$ cat src/rtl/perf_fifo_pkg.sv
// ----------------------------------------------------------------------------
// perf_fifo_pkg
//   Shared types and default sizes for the performance-counter word FIFO.
//   The default widths/depth are also used by the event counter and the
//   word-to-byte separator so that the whole capture path agrees.
//   Contents:
//     state_t        output-pacing FSM state (IDLE, PULSE, GAP)
//     DEF_DATA_W     default stored word width
//     DEF_DEPTH      default FIFO depth
//     DEF_GAP_CYC    default idle cycles after each output pulse
//     DEF_OVF_W      default dropped-word counter width
//     GAP_CNT_W      width of the gap counter (covers 1..15)
// ----------------------------------------------------------------------------
package perf_fifo_pkg;

    typedef enum logic [1:0] {
        IDLE  = 2'd0,
        PULSE = 2'd1,
        GAP   = 2'd2
    } state_t;

    localparam int DEF_DATA_W  = 32;
    localparam int DEF_DEPTH   = 16;
    localparam int DEF_GAP_CYC = 2;
    localparam int DEF_OVF_W   = 16;
    localparam int GAP_CNT_W   = 4;

endpackage : perf_fifo_pkg

$ cat src/rtl/perf_fifo_mem.sv
// ----------------------------------------------------------------------------
// perf_fifo_mem
//   DEPTH x DATA_W storage array for the word FIFO. Synchronous write,
//   asynchronous read. The array itself is not reset; validity of entries is
//   tracked entirely by the pointers and level counter in the parent.
//   Ports:
//     clk       in   system clock
//     we_i      in   write enable
//     waddr_i   in   write address (ADDR_W)
//     wdata_i   in   write data (DATA_W)
//     raddr_i   in   read address (ADDR_W)
//     rdata_o   out  read data, combinational from raddr_i (DATA_W)
// ----------------------------------------------------------------------------
module perf_fifo_mem
    import perf_fifo_pkg::*;
#(
    parameter int DATA_W = DEF_DATA_W,
    parameter int DEPTH  = DEF_DEPTH,
    parameter int ADDR_W = $clog2(DEPTH)
) (
    input  logic              clk,
    input  logic              we_i,
    input  logic [ADDR_W-1:0] waddr_i,
    input  logic [DATA_W-1:0] wdata_i,
    input  logic [ADDR_W-1:0] raddr_i,
    output logic [DATA_W-1:0] rdata_o
);

    logic [DATA_W-1:0] mem_q [DEPTH];

    always_ff @(posedge clk) begin
        if (we_i) begin
            mem_q[waddr_i] <= wdata_i;
        end
    end

    assign rdata_o = mem_q[raddr_i];

endmodule : perf_fifo_mem

$ cat src/rtl/perf_word_fifo.sv
// ----------------------------------------------------------------------------
// perf_word_fifo
//   Elastic buffer between the cache-event counter and the word-to-byte
//   separator feeding the UART. Stores counter snapshots, re-issues each one
//   as a single-cycle valid pulse when the separator is ready, and enforces an
//   idle gap after each pulse so a slow-to-drop ready cannot cause a double
//   pop. Writes arriving while full are dropped and counted.
//   Ports:
//     clk             in   system clock
//     rstn            in   async active-low reset, clears all state
//     wr_data_i       in   word from event counter (DATA_W)
//     wr_en_i         in   1-cycle write strobe
//     ready_i         in   separator idle, may accept a new word
//     clr_ovf_i       in   synchronous clear of overflow_cnt_o
//     data_o          out  word being presented, held until next pop
//     valid_o         out  1-cycle pulse qualifying data_o
//     full_o          out  level == DEPTH
//     empty_o         out  level == 0
//     level_o         out  stored entries, 0..DEPTH (ADDR_W+1)
//     overflow_cnt_o  out  saturating count of dropped writes (OVF_W)
// ----------------------------------------------------------------------------
module perf_word_fifo
    import perf_fifo_pkg::*;
#(
    parameter int DATA_W  = DEF_DATA_W,
    parameter int DEPTH   = DEF_DEPTH,
    parameter int GAP_CYC = DEF_GAP_CYC,
    parameter int OVF_W   = DEF_OVF_W,
    localparam int ADDR_W = $clog2(DEPTH)
) (
    input  logic              clk,
    input  logic              rstn,
    input  logic [DATA_W-1:0] wr_data_i,
    input  logic              wr_en_i,
    input  logic              ready_i,
    input  logic              clr_ovf_i,
    output logic [DATA_W-1:0] data_o,
    output logic              valid_o,
    output logic              full_o,
    output logic              empty_o,
    output logic [ADDR_W:0]   level_o,
    output logic [OVF_W-1:0]  overflow_cnt_o
);

    localparam logic [ADDR_W:0]        LVL_FULL = (ADDR_W+1)'(DEPTH);
    localparam logic [GAP_CNT_W-1:0]   GAP_LOAD = GAP_CNT_W'(GAP_CYC - 1);
    localparam logic [OVF_W-1:0]       OVF_ONE  = OVF_W'(1);

    function automatic logic [OVF_W-1:0] sat_inc(input logic [OVF_W-1:0] v);
        return (&v) ? v : v + 1'b1;
    endfunction

    logic [ADDR_W-1:0]    wr_ptr_q, wr_ptr_d;
    logic [ADDR_W-1:0]    rd_ptr_q, rd_ptr_d;
    logic [ADDR_W:0]      level_q, level_d;
    logic                 full_q, empty_q;
    logic [OVF_W-1:0]     ovf_q, ovf_d;
    state_t               state_q;
    logic [GAP_CNT_W-1:0] gap_q;
    logic [DATA_W-1:0]    data_q;
    logic                 valid_q;
    logic [DATA_W-1:0]    rd_data;

    logic pop_now;
    logic push;
    logic drop;

    // empty_q is registered, so a word pushed this cycle cannot be popped
    // until the next one; at full a concurrent pop frees the slot.
    assign pop_now = (state_q == IDLE) && ready_i && !empty_q;
    assign push    = wr_en_i && (!full_q || pop_now);
    assign drop    = wr_en_i && full_q && !pop_now;

    perf_fifo_mem #(
        .DATA_W (DATA_W),
        .DEPTH  (DEPTH),
        .ADDR_W (ADDR_W)
    ) u_mem (
        .clk     (clk),
        .we_i    (push),
        .waddr_i (wr_ptr_q),
        .wdata_i (wr_data_i),
        .raddr_i (rd_ptr_q),
        .rdata_o (rd_data)
    );

    always_comb begin
        wr_ptr_d = push    ? wr_ptr_q + 1'b1 : wr_ptr_q;
        rd_ptr_d = pop_now ? rd_ptr_q + 1'b1 : rd_ptr_q;

        level_d = level_q;
        unique case ({push, pop_now})
            2'b10:   level_d = level_q + 1'b1;
            2'b01:   level_d = level_q - 1'b1;
            default: level_d = level_q;
        endcase

        // A clear coinciding with a drop keeps that drop in the count.
        ovf_d = ovf_q;
        if (clr_ovf_i) begin
            ovf_d = drop ? OVF_ONE : '0;
        end else if (drop) begin
            ovf_d = sat_inc(ovf_q);
        end
    end

    always_ff @(posedge clk or negedge rstn) begin
        if (!rstn) begin
            wr_ptr_q <= '0;
            rd_ptr_q <= '0;
            level_q  <= '0;
            full_q   <= 1'b0;
            empty_q  <= 1'b1;
            ovf_q    <= '0;
        end else begin
            wr_ptr_q <= wr_ptr_d;
            rd_ptr_q <= rd_ptr_d;
            level_q  <= level_d;
            full_q   <= (level_d == LVL_FULL);
            empty_q  <= (level_d == '0);
            ovf_q    <= ovf_d;
        end
    end

    // Output pacing: IDLE pops, PULSE presents the word for one cycle, GAP
    // ignores ready_i for GAP_CYC cycles before the next pop is allowed.
    always_ff @(posedge clk or negedge rstn) begin
        if (!rstn) begin
            state_q <= IDLE;
            gap_q   <= '0;
            data_q  <= '0;
            valid_q <= 1'b0;
        end else begin
            valid_q <= 1'b0;
            case (state_q)
                IDLE: begin
                    if (pop_now) begin
                        data_q  <= rd_data;
                        valid_q <= 1'b1;
                        state_q <= PULSE;
                    end
                end
                PULSE: begin
                    gap_q   <= GAP_LOAD;
                    state_q <= GAP;
                end
                GAP: begin
                    if (gap_q == '0) begin
                        state_q <= IDLE;
                    end else begin
                        gap_q <= gap_q - 1'b1;
                    end
                end
                default: state_q <= IDLE;
            endcase
        end
    end

    assign data_o         = data_q;
    assign valid_o        = valid_q;
    assign full_o         = full_q;
    assign empty_o        = empty_q;
    assign level_o        = level_q;
    assign overflow_cnt_o = ovf_q;

endmodule : perf_word_fifo
$ cat config.mk
export PLATFORM = ihp-sg13g2
export DESIGN_NAME = perf_word_fifo
export DESIGN_NICKNAME = d
export VERILOG_FILES = /design/src/rtl/perf_fifo_pkg.sv /design/src/rtl/perf_fifo_mem.sv /design/src/rtl/perf_word_fifo.sv
export SDC_FILE = /design/constraint.sdc
export NUM_CORES = 1
export LEC_CHECK = 0
export BUFFER_PORTS_ARGS = -buffer_cell sg13g2_buf_2
export CAP_MARGIN = 20
export CORE_MARGIN = 30
export CORE_UTILIZATION = 30
export CTS_BUF_LIST = sg13g2_buf_4
export DETAILED_ROUTE_END_ITERATION = 16
export GPL_ROUTABILITY_DRIVEN = 0
export PLACE_DENSITY = 0.58
export SYNTH_ARGS = -nofsm -noshare
export SYNTH_HDL_FRONTEND = slang
export SYNTH_SLANG_ARGS = --single-unit
$ cat constraint.sdc
create_clock -name clk -period 1.4 [get_ports clk]
set_input_delay 0.07 -clock clk [delete_from_list [all_inputs] [get_ports clk]]
set_output_delay 0.07 -clock clk [all_outputs]
set_load 0.01 [all_outputs]
# Word level (Yosys, flattened, before mapping)
# Memory sizes are Yosys's and may differ from the RTL's. A register that Yosys moved wholly into a read port is not among the register bits.
# Index checks and enable logic that the tools add are counted.
[totals]
regBits = 38
mem_bits_rw = 512
inputBits = 37
output_inout_bits = 56
elab_cells = 59
n_memories = 1
[op_classes]
n_addsub = 6
eq_ne = 9
n_mux = 14
n_reduce_logical = 20
[memory_table]
columns = ["name", "depth", "width", "rd", "rd_clocked_by_memory_dff", "write_ports", "line", "rtl"]
rows = [
  ["u_mem.mem_q", 16, 32, 1, 1, 1, "perf_fifo_mem.sv:29", "logic [DATA_W-1:0] mem_q [DEPTH];"],
]
[ops]
columns = ["cell", "count"]
rows = [
  ["16-bit two-way mux", 3],
  ["16-bit by 1-bit adder with 16-bit output, second input constant", 1],
  ["16-bit AND reduction", 1],
  ["5-bit one-hot mux with 2 select lines", 1],
  ["4-bit by 1-bit adder with 4-bit output, second input constant", 2],
  ["2-bit != test, second input constant", 4],
  ["4-bit one-hot mux with 2 select lines", 1],
  ["2-bit AND reduction", 4],
  ["2-bit one-hot mux with 3 select lines", 1],
  ["5-bit by 1-bit adder with 5-bit output, second input constant", 1],
  ["5-bit == test, second input constant", 1],
  ["1-bit logical AND", 5],
  ["5-bit zero test", 1],
  ["1-bit two-way mux", 5],
  ["5-bit by 1-bit subtractor with 5-bit output, second input constant", 1],
  ["2-bit by 1-bit == test with 1-bit output, second input constant", 2],
  ["2-bit == test, second input constant", 2],
  ["1-bit zero test", 4],
  ["4-bit zero test", 1],
  ["2-bit two-way mux", 2],
  ["4-bit two-way mux", 1],
  ["2-bit nonzero test", 2],
  ["4-bit by 1-bit subtractor with 4-bit output, second input constant", 1],
  ["2-bit zero test", 1],
  ["1-bit logical OR", 1],
]

# Logic depth before layout (Yosys ltp)
# Gate-level depths: netlist of run 1.
[depth]
word_depth = 8
depth_mapped = 10
ltp_nobuf = 6

# Modules after synthesis
# From an unflattened synthesis of run 1, not the netlist that was laid out.
[unflattened]
cells_unflattened = 1728
area_unflattened_um2 = 49519.6
[by_module_without_submodules]
columns = ["mod", "instances", "cells_per_inst", "area_per_inst_um2", "seq_area_each_um2"]
rows = [
  ["perf_fifo_mem", 1, 1457, 43840.7, 25082.3],
  ["perf_word_fifo", 1, 271, 5678.9, 3429.2],
]

# Worst setup path before layout of run 1
# OpenSTA, ideal clock, no wires.
[synth_timing]
kind = "flip-flop to flip-flop"
from = "register state_q[1]"
to = "memory u_mem.mem_q[6][10] in the netlist's numbering"
setup_time_ps = 118
t_arrival_ps = 1218
required_time_ps = 1282
setup_slack_ps = 64
stages_incl_launch_ff = 11
path_buffers = 5
period_less_slack_ps = 1336
cell_sequence = "dfrbpq_1 > buf_8 > nand3b_1 > o21ai_1 > and2_1 > buf_8 > buf_16 > nand4_1 > buf_4 > buf_16 > mux2_1"
[synth_between]
elab_chain_cells = 7
[synth_lines]
columns = ["item", "line", "rtl"]
rows = [
  ["from (decl)", "perf_word_fifo.sv:58", "state_t state_q;"],
  ["from (signal assigned)", "perf_word_fifo.sv:129", "state_q <= IDLE;"],
  ["from (signal assigned)", "perf_word_fifo.sv:140", "state_q <= PULSE;"],
  ["from (signal assigned)", "perf_word_fifo.sv:145", "state_q <= GAP;"],
  ["2-bit zero test", "perf_word_fifo.sv:70", "assign pop_now = (state_q == IDLE) && ready_i && !empty_q;"],
  ["1-bit logical AND (2 in a row)", "perf_word_fifo.sv:70", ""],
  ["1-bit logical OR", "perf_word_fifo.sv:71", "assign push = wr_en_i && (!full_q || pop_now);"],
  ["1-bit logical AND", "perf_word_fifo.sv:71", ""],
  ["1-bit two-way mux", "perf_fifo_mem.sv:32", "if (we_i) begin"],
  ["1-bit two-way mux (implied by the code)", "perf_fifo_mem.sv:33", "mem_q[waddr_i] <= wdata_i;"],
  ["to (decl)", "perf_fifo_mem.sv:29", ""],
]
# No other way between the ends.

# Final worst setup path of run 1
[layout_timing]
from = "register state_q[1]"
to = "memory u_mem.mem_q[6][8] in the netlist's numbering"
# The elaborated chain is that of the path after synthesis.

==> flow_summary_export.csv, run 1 <==
group,metric,value,unit
outcome,status,"complete, but fails checks",
outcome,violations,"max-fanout violations, negative setup slack",
setup_path,endpoint_kind,"flop",
route,drt_first_pass_iters,4,
route,vias,16100,
global_route,grt_usage,0.0570,
route,drtIter0Drc,572,
synth,synth_area_leaders,"dfrbpq_1 58%, mux2_1 21%, mux4_1 9.8%",
route,routed_wl,95.2,mm
setup_path,cp_max_fo,8,
route,ant_nets,0,
sta,rsz0062_at_grt,"true",
sta,hold_ws,130,ps
route,drc,0,
cts,clock-sinks,582,
sta,finalCritPeriodShare,1.10,
placement,numPortBuffers,92,
setup_path,worst-endpoint-arrival,1950,ps
job,maxCapViolCount,0,
setup_path,critPathRequiredTime,1810,ps
synth,seq_area_frac_synth,0.583,
cells_and_area,drive_gt1_frac,0.166,
global_route,grt_pass1_vias,17900,
floorplanning,rows,106,
route,wl_metal3,42.8,mm
cells_and_area,post_layout_nonfiller_instances,2792,
floorplanning,die-area,215000,sq um
hold_path,min_path_cells,3,
floorplanning,tapCellCount,0,
cts,clk_pin_slew,50,ps
sta,final-setup-viol-count,506,
placement,dp.cells,2503,
sta,maxSlewHeadroom,0.890,
synth,synth.top_cell.area_share,0.583,
power_and_ir_drop,ir_drop,22.4,mV
cells_and_area,fin_util,0.377,
setup_path,criticalPathCategory,"flop to flop",
power_and_ir_drop,switchingPower,13.7,mW
placement,pre_cts_slack,-215,ps
placement,dpl.hpwl,70.3,mm
floorplanning,die_h,464,microns
floorplanning,start_util,0.303,
route,wl_metal2,51.5,mm
sta,hold_viol,0,
cts,clkLatencyLatePin,550,ps
route,wl_metal4,783,microns
synth,synthCells,1803,
power_and_ir_drop,combPwrFrac,0.304,
global_route,grt_overflow,0,
synth,ys_types,31,
synth,yosys.area.top_type,"dfrbpq_1",
route,vias_per_cell,5.77,
cells_and_area,syn_to_final_growth,24.6,%
hold_path,hold_class,"primary input to flop",
route,wl_per_cell,34.1,microns
sta,maxSlewViolCount,0,
floorplanning,core_area,162000,sq um
cells_and_area,nFillCells,9633,
sta,min_period,1530,ps
global_route,grt_pass1_wl,141,mm
sta,fmax,0.652,GHz
synth,synthFlopType,"dfrbpq_1",
cts,cts_root_buffer,"buf_4",
sta,drv_fanout,1,
global_route,antenna_found_initial,0,
sta,tightest_slew,276,ps
sta,tns,-34270,ps
synth,synthTopCellsByCount,"582 x dfrbpq_1, 576 x mux2_1, 126 x mux4_1, 123 x buf_1, 73 x nand2_1",
power_and_ir_drop,power.internal,48.9,mW
power_and_ir_drop,power_leakage,6740,nW
floorplanning,ios,93,
cells_and_area,nets,2753,
synth,yosys_warnings,1,
cts,htree_levels,4,
power_and_ir_drop,power.density,1030,nW/um^2
synth,synth.most_common_cell,"dfrbpq_1",
synth,avgSynthCellArea,27.1,sq um
setup_path,startpoint_type,"flop",
cts,cts_tree,"built",
cts,clk_path_buf_depth,3,
sta,fin_worst_skew,23.0,ps
cells_and_area,n_antenna_cell,0,
floorplanning,die_width,464,microns
power_and_ir_drop,clockPowerShare,0.125,
cts,numCtsBuffers,126,
sta,setup_slack,-134,ps
power_and_ir_drop,p_seq_frac,0.571,
global_route,grt_max_degree,17,
power_and_ir_drop,switching_share,0.219,
synth,synth_seq_cells,582,
setup_path,r2r_cells,9,
synth,netlist_area,48900,sq um
[critical path, stage by stage, from the launching register on]
cell,delay (ps)
dfrbpq_1,180
nand3b_1,130
o21ai_1,140
buf_2,120
and2_2,140
buf_8,90
nand4_1,210
buf_8,170
buf_16,90
mux2_1,130
[path summary, 6_finish.rpt]
check / start / endpoint / slack [ps]
setup / recovery: state_q[1] / u_mem.mem_q[6][8] / -130
hold / removal: wr_data_i[11] / u_mem.mem_q[13][11] / 130
setup reg to reg: state_q[1] / u_mem.mem_q[6][8] / -130
hold reg to reg: gap_q[3] / gap_q[3] / 310
max in group asynchronous: rstn / overflow_cnt_o[8] / 720
min in group asynchronous: rstn / full_o / 190
[state kept, by name (all words and copies together), names as in the netlist]
register        flops
wr_ptr_q            4
level_o             5
empty_o             1
gap_q               4
state_q             2
valid_o             1
rd_ptr_q            4
full_o              1
data_o             32
overflow_cnt_o     16
u_mem.mem_q       512
[cell usage in the layout (no fill, tap or decap), types with 3 or more instances in the layout]
cell           Yosys  layout
and2_1            13      11
buf_8             17      65
a22oi_1           25      25
dlygate4sd3_1      0      42
nand2b_2           0       3
nand2b_1           7       4
nand3_1           36      36
xnor2_1           15      15
dfrbpq_1         582     580
inv_4              0       6
buf_4             44     151
nand4_1           12      12
a21oi_1           21      20
nor2_1            23      21
buf_1            123     144
and3_1             4       4
mux2_1           576     576
o21ai_1           21      21
inv_1             13      65
tiehi              1     512
mux4_1           126     126
nand2_1           73      72
nor2b_1           12      12
buf_16             4      75
inv_2              0      17
or2_1              5       5
nor3_1             5       5
buf_2             26     138
or3_1              8       8
[layer usage]
metal / vias to the layer above / GRT usage / part of all wire
Metal5: - / 0 / 0.00012
Metal4: 2 / 0.000598 / 0.0082
Metal3: 118 / 0.0944 / 0.45
Metal1: 8526 / - / -
Metal2: 7454 / 0.137 / 0.54
[timing repair]
action	CTS	global route
pin swaps	7	4
setup buffers	21	26
cloned	0	0
gates resized for setup	135	44
hold endpoints to repair	505	18
endpoints found under the setup margin	501	552
hold buffers	42	3
[cell families after synthesis]
logic type	Yosys count	share of synthesized area
muxes	702	0.312
DFF	582	0.583
buffers and inverters	227	0.0495
and+or+nand+nor	206	0.0367
AOI/OAI and AO/OA	69	0.0139
xor gates and xnor gates	16	0.00475
other	1	0.000148
[layout make-up]
| type | count | area, sq um | area share |
|---|---|---|---|
| clock buffer | 129 | 1870 | 0.0307 |
| inverter | 13 | 70.8 | 0.00116 |
| timing repair buffer | 488 | 8270 | 0.136 |
| tie | 512 | 3720 | 0.0610 |
| multi-input combinational | 993 | 18000 | 0.295 |
| sequential | 582 | 28500 | 0.468 |
| clock inverter | 75 | 472 | 0.00775 |
[power groups by stage]
stage	logic, mW	registers [mW]	clock network, mW
detailed placement	18.1	36.1	0
floorplan	13.7	34.8	0
finish	19.1	35.7	7.83
global route	20.4	36.3	8.71
CTS	19.1	35.8	7.97
global placement	17.9	35.8	0
[stage by stage]
stage | power [mW] | area (sq um)
6_report | 62.6 | 60900
3_3_place_gp | 53.7 | 55300
2_1_floorplan | 48.6 | 52600
5_1_grt | 65.4 | 60900
4_1_cts | 62.8 | 60300
3_5_place_dp | 54.2 | 55300
Note: power is estimated with default switching activity, not from simulation.
==> run 2, diff against run 1 <==
Settings changed: PLACE_DENSITY 0.58 to unset, PLACE_DENSITY_LB_ADDON set to 0.08.
==> run 2 against run 1 <==
Effect of this change:
- the flow still finishes with violations (max-fanout violations, negative setup slack)
- maximum frequency fell by 1.9%
- routed wire length rose by 8.2%
- critical path depth rose by 1
- die area did not move
- clock skew rose by 1.1 ps
- non-clock buffer count did not move
- total power rose by 2.8%
- combinational power barely moved
- worst hold slack got worse by 120 ps
- clock-buffer cell count rose by 48
- highest routed layer unchanged
==> flow_summary_export.csv, run 2 (same netlist as run 1, synthesis figures left out) <==
group,metric,value,unit
outcome,status,"complete, but fails checks",
outcome,violations,"max-fanout violations, negative setup slack",
floorplanning,die_h,464,microns
job,maxCapViolCount,0,
floorplanning,ios,93,
sta,min_period,1560,ps
setup_path,r2r_slack,-160,ps
route,vias,16000,
floorplanning,rows,106,
sta,tightest_slew,331,ps
placement,pre_cts_slack,-233,ps
sta,setup_slack,-163,ps
cells_and_area,layout_commonest_cell,"dfrbpq_1",
setup_path,cp_max_fo,6,
cells_and_area,drive_gt1_frac,0.174,
hold_path,whs_endpoint,"wr_ptr_q[0]",
route,ant_nets,0,
cts,clk_pin_slew,40,ps
hold_path,worstHoldStart,"wr_en_i",
setup_path,critPathRequiredTime,1860,ps
placement,numPortBuffers,92,
cts,clk_path_buf_depth,4,
route,drt_first_pass_iters,4,
route,vias_per_cell,5.66,
setup_path,startpoint_type,"flop",
power_and_ir_drop,ir_drop,13.2,mV
floorplanning,core_area,162000,sq um
hold_path,hold_class,"primary input to flop",
global_route,grt_pass1_vias,18000,
cells_and_area,post_layout_nonfiller_instances,2823,
cells_and_area,largest_reg_flops,512,
cts,clkLatencyLatePin,590,ps
cells_and_area,nets,2792,
sta,fin_worst_skew,24.1,ps
sta,hold_ws,9.49,ps
cts,numCtsBuffers,165,
power_and_ir_drop,power_leakage,6680,nW
cells_and_area,syn_to_final_growth,26.3,%
setup_path,worst-endpoint-arrival,2030,ps
sta,hold_viol,0,
placement,dpl.hpwl,76.2,mm
route,routed_wl,103,mm
setup_path,endpoint_kind,"flop",
route,drtIter0Drc,492,
route,drc,0,
floorplanning,start_util,0.303,
global_route,grt_overflow,0,
setup_path,rr_startpoint,"state_q[1]",
sta,fmax,0.640,GHz
placement,dp.cells,2508,
sta,maxSlewHeadroom,0.868,
sta,drv_fanout,1,
sta,final-setup-viol-count,509,
global_route,grt_pass1_wl,149,mm
cts,cts_root_buffer,"buf_4",
cells_and_area,largest_register,"u_mem.mem_q",
sta,maxSlewViolCount,0,
cts,clock-sinks,582,
global_route,grt_max_degree,17,
power_and_ir_drop,p_total,64.4,mW
cells_and_area,nFillCells,9690,
setup_path,reg2reg_to,"u_mem.mem_q[9][22]",
hold_path,min_path_cells,6,
cts,cts_tree,"built",
floorplanning,die-area,215000,sq um
route,wl_per_cell,36.5,microns
sta,finalCritPeriodShare,1.12,
setup_path,criticalPathCategory,"flop to flop",
floorplanning,die_width,464,microns
setup_path,r2r_cells,10,
cells_and_area,fin_util,0.382,
global_route,grt_usage,0.0617,
floorplanning,tapCellCount,0,
cells_and_area,n_antenna_cell,0,
cts,htree_levels,5,
cells_and_area,final_cell_mix,"582 x dfrbpq_1, 576 x mux2_1, 512 x tiehi",
sta,rsz0062_at_grt,"true",
global_route,antenna_found_initial,1,
power_and_ir_drop,power.density,1040,nW/um^2
==> run 2: changes by cell type in the layout (fill, tap and decap cells not counted), moves of 2 or more <==
cell / before / now
dfrbpq_1: 580 / 582
buf_8: 65 / 57
buf_4: 151 / 203
dlygate4sd2_1: 2 / 0
dfrbpq_2: 2 / 0
buf_1: 144 / 136
inv_2: 17 / 6
inv_4: 6 / 1
dlygate4sd3_1: 42 / 49
buf_2: 138 / 135
buf_16: 75 / 85
==> run 2: timing repair <==
item                                   CTS  global route
hold buffers                            40            10
cloned                                   0             0
resized for setup                       88            85
pin swaps                                8             8
endpoints found under the hold margin  553            36
setup endpoints to repair              512           549
setup buffers                           19            18
==> run 2: worst max-delay path by stage <==
stage / from / to / depth (start not counted)
6_report: state_q[1] / u_mem.mem_q[9][22] / 10
5_1_grt: state_q[1] / u_mem.mem_q[6][6] / 9
4_1_cts: state_q[1] / u_mem.mem_q[0][6] / 9
3_5_place_dp: empty_o / u_mem.mem_q[3][11] / 9
3_3_place_gp: state_q[1] / u_mem.mem_q[3][11] / 9
2_1_floorplan: state_q[1] / u_mem.mem_q[6][10] / 10
==> run 2: critical path, stage by stage (launching register included) <==
cell and delay [ps]:
dfrbpq_1 180, nand3b_1 120, o21ai_1 180, buf_2 130
buf_1 70, nand3_1 120, buf_2 120, nand2b_2 140
buf_8 140, buf_16 90, mux2_1 130
==> run 2: metrics by stage <==
stage	TNS, ps	cell area (sq um)
final	-43310	61800
after global routing	-115650	61800
after CTS	-59250	60300
after detailed placement	-71310	55600
after global placement	-90860	55600
after floorplan	0	52600
==> run 2: cell type report <==
class,instances,area [sq um],share of cell area
sequential,582,28500,0.462
tie,512,3720,0.0602
multi-input combinational,993,18000,0.291
clock buffer,177,2570,0.0416
timing repair buffer,488,8590,0.139
inverter,13,70.8,0.00115
clock inverter,58,332,0.00538
==> run 2: metal layers <==
metal	wire length, microns	vias to the layer above	track usage
Metal1	-	8601	-
Metal2	54000	7292	0.143
Metal3	48300	80	0.107
Metal4	646	2	0.000560
Metal5	15	-	0
==> run 2: power by group <==
group          total (mW)  switching [mW]  internal, mW
sequential           35.6            2.73          32.9
combinational        19.4            6.88          12.5
clock                9.35            4.57          4.77
total                64.4            14.2          50.2
==> run 3, diff against run 2 <==
Settings changed: GPL_TIMING_DRIVEN set to 0.
==> run 3 against run 2 <==
Effect of this change:
- first-iteration DRC count up 51%
- total power up 5.1%
- worst hold slack better by 100 ps
- sequential power about the same
- the flow still finishes with violations (max-fanout violations, negative setup slack)
- via count up 5.2%
- highest routed layer unchanged
- critical path depth up 2
- clock skew up 0.73 ps
- critical endpoint is now u_mem.mem_q[2][27]
==> flow_summary_export.csv, run 3 (same netlist as run 1, synthesis figures left out) <==
group,metric,value,unit
cts,cts_tree,"built",
cells_and_area,multi_input_area,18000,sq um
setup_path,endpoint_kind,"flop",
floorplanning,rows,106,
setup_path,r2r_cells,12,
global_route,grt_max_degree,17,
cells_and_area,nFillCells,9557,
sta,drv_fanout,2,
floorplanning,core_area,162000,sq um
cells_and_area,largest_reg_flops,512,
sta,final-setup-viol-count,508,
global_route,antenna_found_initial,1,
setup_path,critPathRequiredTime,1870,ps
placement,pre_cts_slack,-1340,ps
placement,numPortBuffers,58,
sta,fin_worst_skew,24.9,ps
hold_path,hold_class,"primary input to flop",
setup_path,cp-endpoint,"u_mem.mem_q[2][27]",
setup_path,startpoint_type,"flop",
sta,setup_slack,-252,ps
sta,hold_viol,0,
sta,tns,-76390,ps
floorplanning,tapCellCount,0,
cells_and_area,final_cell_mix,"577 x dfrbpq_1, 575 x mux2_1, 512 x tiehi",
global_route,grt_usage,0.0759,
route,ant_nets,0,
setup_path,cp_cell_sequence,"nand3b_1 -> o21ai_1 -> buf_2 -> and2_1 -> buf_8 -> buf_1 -> nand4_1 -> buf_4 -> buf_8 -> buf_16 -> buf_16 -> mux2_1",
sta,tightest_slew,455,ps
setup_path,cp_max_fo,8,
route,vias,16800,
sta,rsz0062_at_grt,"true",
global_route,grt_overflow,0,
placement,dpl.hpwl,93.9,mm
floorplanning,die-area,215000,sq um
cells_and_area,layout_commonest_cell,"dfrbpq_1",
cts,clock-sinks,582,
setup_path,slowest_delay,190,ps
route,drtIter0Drc,745,
setup_path,worst-endpoint-arrival,2120,ps
setup_path,criticalPathCategory,"flop to flop",
cells_and_area,largest_register,"u_mem.mem_q",
sta,hold_ws,112,ps
setup_path,reg2reg_to,"u_mem.mem_q[2][27]",
route,drc,0,
sta,maxSlewViolCount,0,
floorplanning,die_width,464,microns
outcome,violations,"max-fanout violations, negative setup slack",
power_and_ir_drop,power_leakage,6560,nW
setup_path,rr_startpoint,"state_q[1]",
cts,clkLatencyLatePin,610,ps
power_and_ir_drop,ir_drop,24.4,mV
cells_and_area,nets,2860,
sta,fmax,0.605,GHz
floorplanning,start_util,0.303,
cts,numCtsBuffers,164,
global_route,grt_pass1_wl,174,mm
route,routed_wl,128,mm
floorplanning,die_h,464,microns
setup_path,startpoint,"state_q[1]",
cells_and_area,seqCellArea,28500,sq um
global_route,grt_pass1_vias,18500,
route,wl_per_cell,44.1,microns
floorplanning,ios,93,
cts,clk_path_buf_depth,4,
setup_path,r2r_slack,-250,ps
cts,htree_levels,5,
cells_and_area,syn_to_final_growth,32.2,%
outcome,status,"complete, but fails checks",
route,vias_per_cell,5.81,
power_and_ir_drop,p_total,67.7,mW
setup_path,cp_num_buf_inv,7,
setup_path,cp.depth,12,
sta,min_period,1650,ps
cells_and_area,drive_gt1_frac,0.187,
setup_path,worst_path_max_delay_cell,"dfrbpq_2",
sta,finalCritPeriodShare,1.18,
cts,clk_pin_slew,40,ps
cells_and_area,fin_util,0.400,
job,maxCapViolCount,0,
route,drt_first_pass_iters,4,
cts,cts_root_buffer,"buf_4",
power_and_ir_drop,power.density,1050,nW/um^2
sta,maxSlewHeadroom,0.819,
setup_path,crit_family,"buffers and inverters",
-- run 3: changes by cell type in the layout (fill, tap and decap cells not counted), sizes merged --
cell         change
buf             +78
inv              -1
dlygate4sd3      -9
antennanp        +1
-- run 3: cell type report --
type                            instances  share of cell area
Sequential cell                       582               0.441
Tie cell                              512              0.0575
Clock inverter                         57             0.00511
Buffer                                202              0.0586
Inverter                               13             0.00121
Multi-Input combinational cell        993               0.278
Antenna cell                            1           0.0000842
Clock buffer                          177              0.0397
Timing Repair Buffer                  355               0.118
-- run 3: worst min-delay path by stage --
stage	from	to	slack, ps	depth (start not counted)
floorplan	rstn	data_o[0]	170	0
global placement	gap_q[3]	gap_q[3]	280	2
detailed placement	gap_q[3]	gap_q[3]	290	2
CTS	wr_en_i	wr_ptr_q[2]	-30	7
global route	wr_data_i[4]	u_mem.mem_q[0][4]	20	3
finish	wr_en_i	wr_ptr_q[0]	110	7
-- run 3: power breakdown --
| group | internal (mW) | switching [mW] |
|---|---|---|
| Combinational | 14.0 | 8.78 |
| Clock | 4.77 | 4.62 |
| Sequential | 32.9 | 2.61 |
| Total | 51.7 | 16.0 |
-- run 3: metal layers --
layer / routed length, microns / vias up / share of wire / GRT usage
Metal1: - / 8777 / - / -
Metal5: 14 / - / 0.00011 / 0
Metal2: 66100 / 7917 / 0.52 / 0.175
Metal4: 1380 / 2 / 0.011 / 0.000984
Metal3: 60000 / 108 / 0.47 / 0.131
-- run 3: what timing repair did --
| item | in CTS | in global routing |
|---|---|---|
| gates resized for setup | 404 | 215 |
| pin swaps | 5 | 14 |
| setup endpoints to repair | 560 | 557 |
| setup buffers | 72 | 55 |
| hold buffers | 39 | 1 |
| hold endpoints to repair | 384 | 3 |
-- run 3: worst reg2reg max path, stage delays in order, from the launching register on --
cell and delay, ps:
dfrbpq_2 190, nand3b_1 150, o21ai_1 120, buf_2 140
and2_1 120, buf_8 90, buf_1 80, nand4_1 140
buf_4 140, buf_8 90, buf_16 80, buf_16 80
mux2_1 130
-- run 3: per-stage QoR --
| stage | instances | area (sq um) |
|---|---|---|
| after floorplan | 2314 | 52600 |
| after global placement | 2372 | 53100 |
| after detailed placement | 2516 | 54200 |
| after CTS | 2854 | 61800 |
| after global routing | 2891 | 64600 |
| final | 2892 | 64700 |
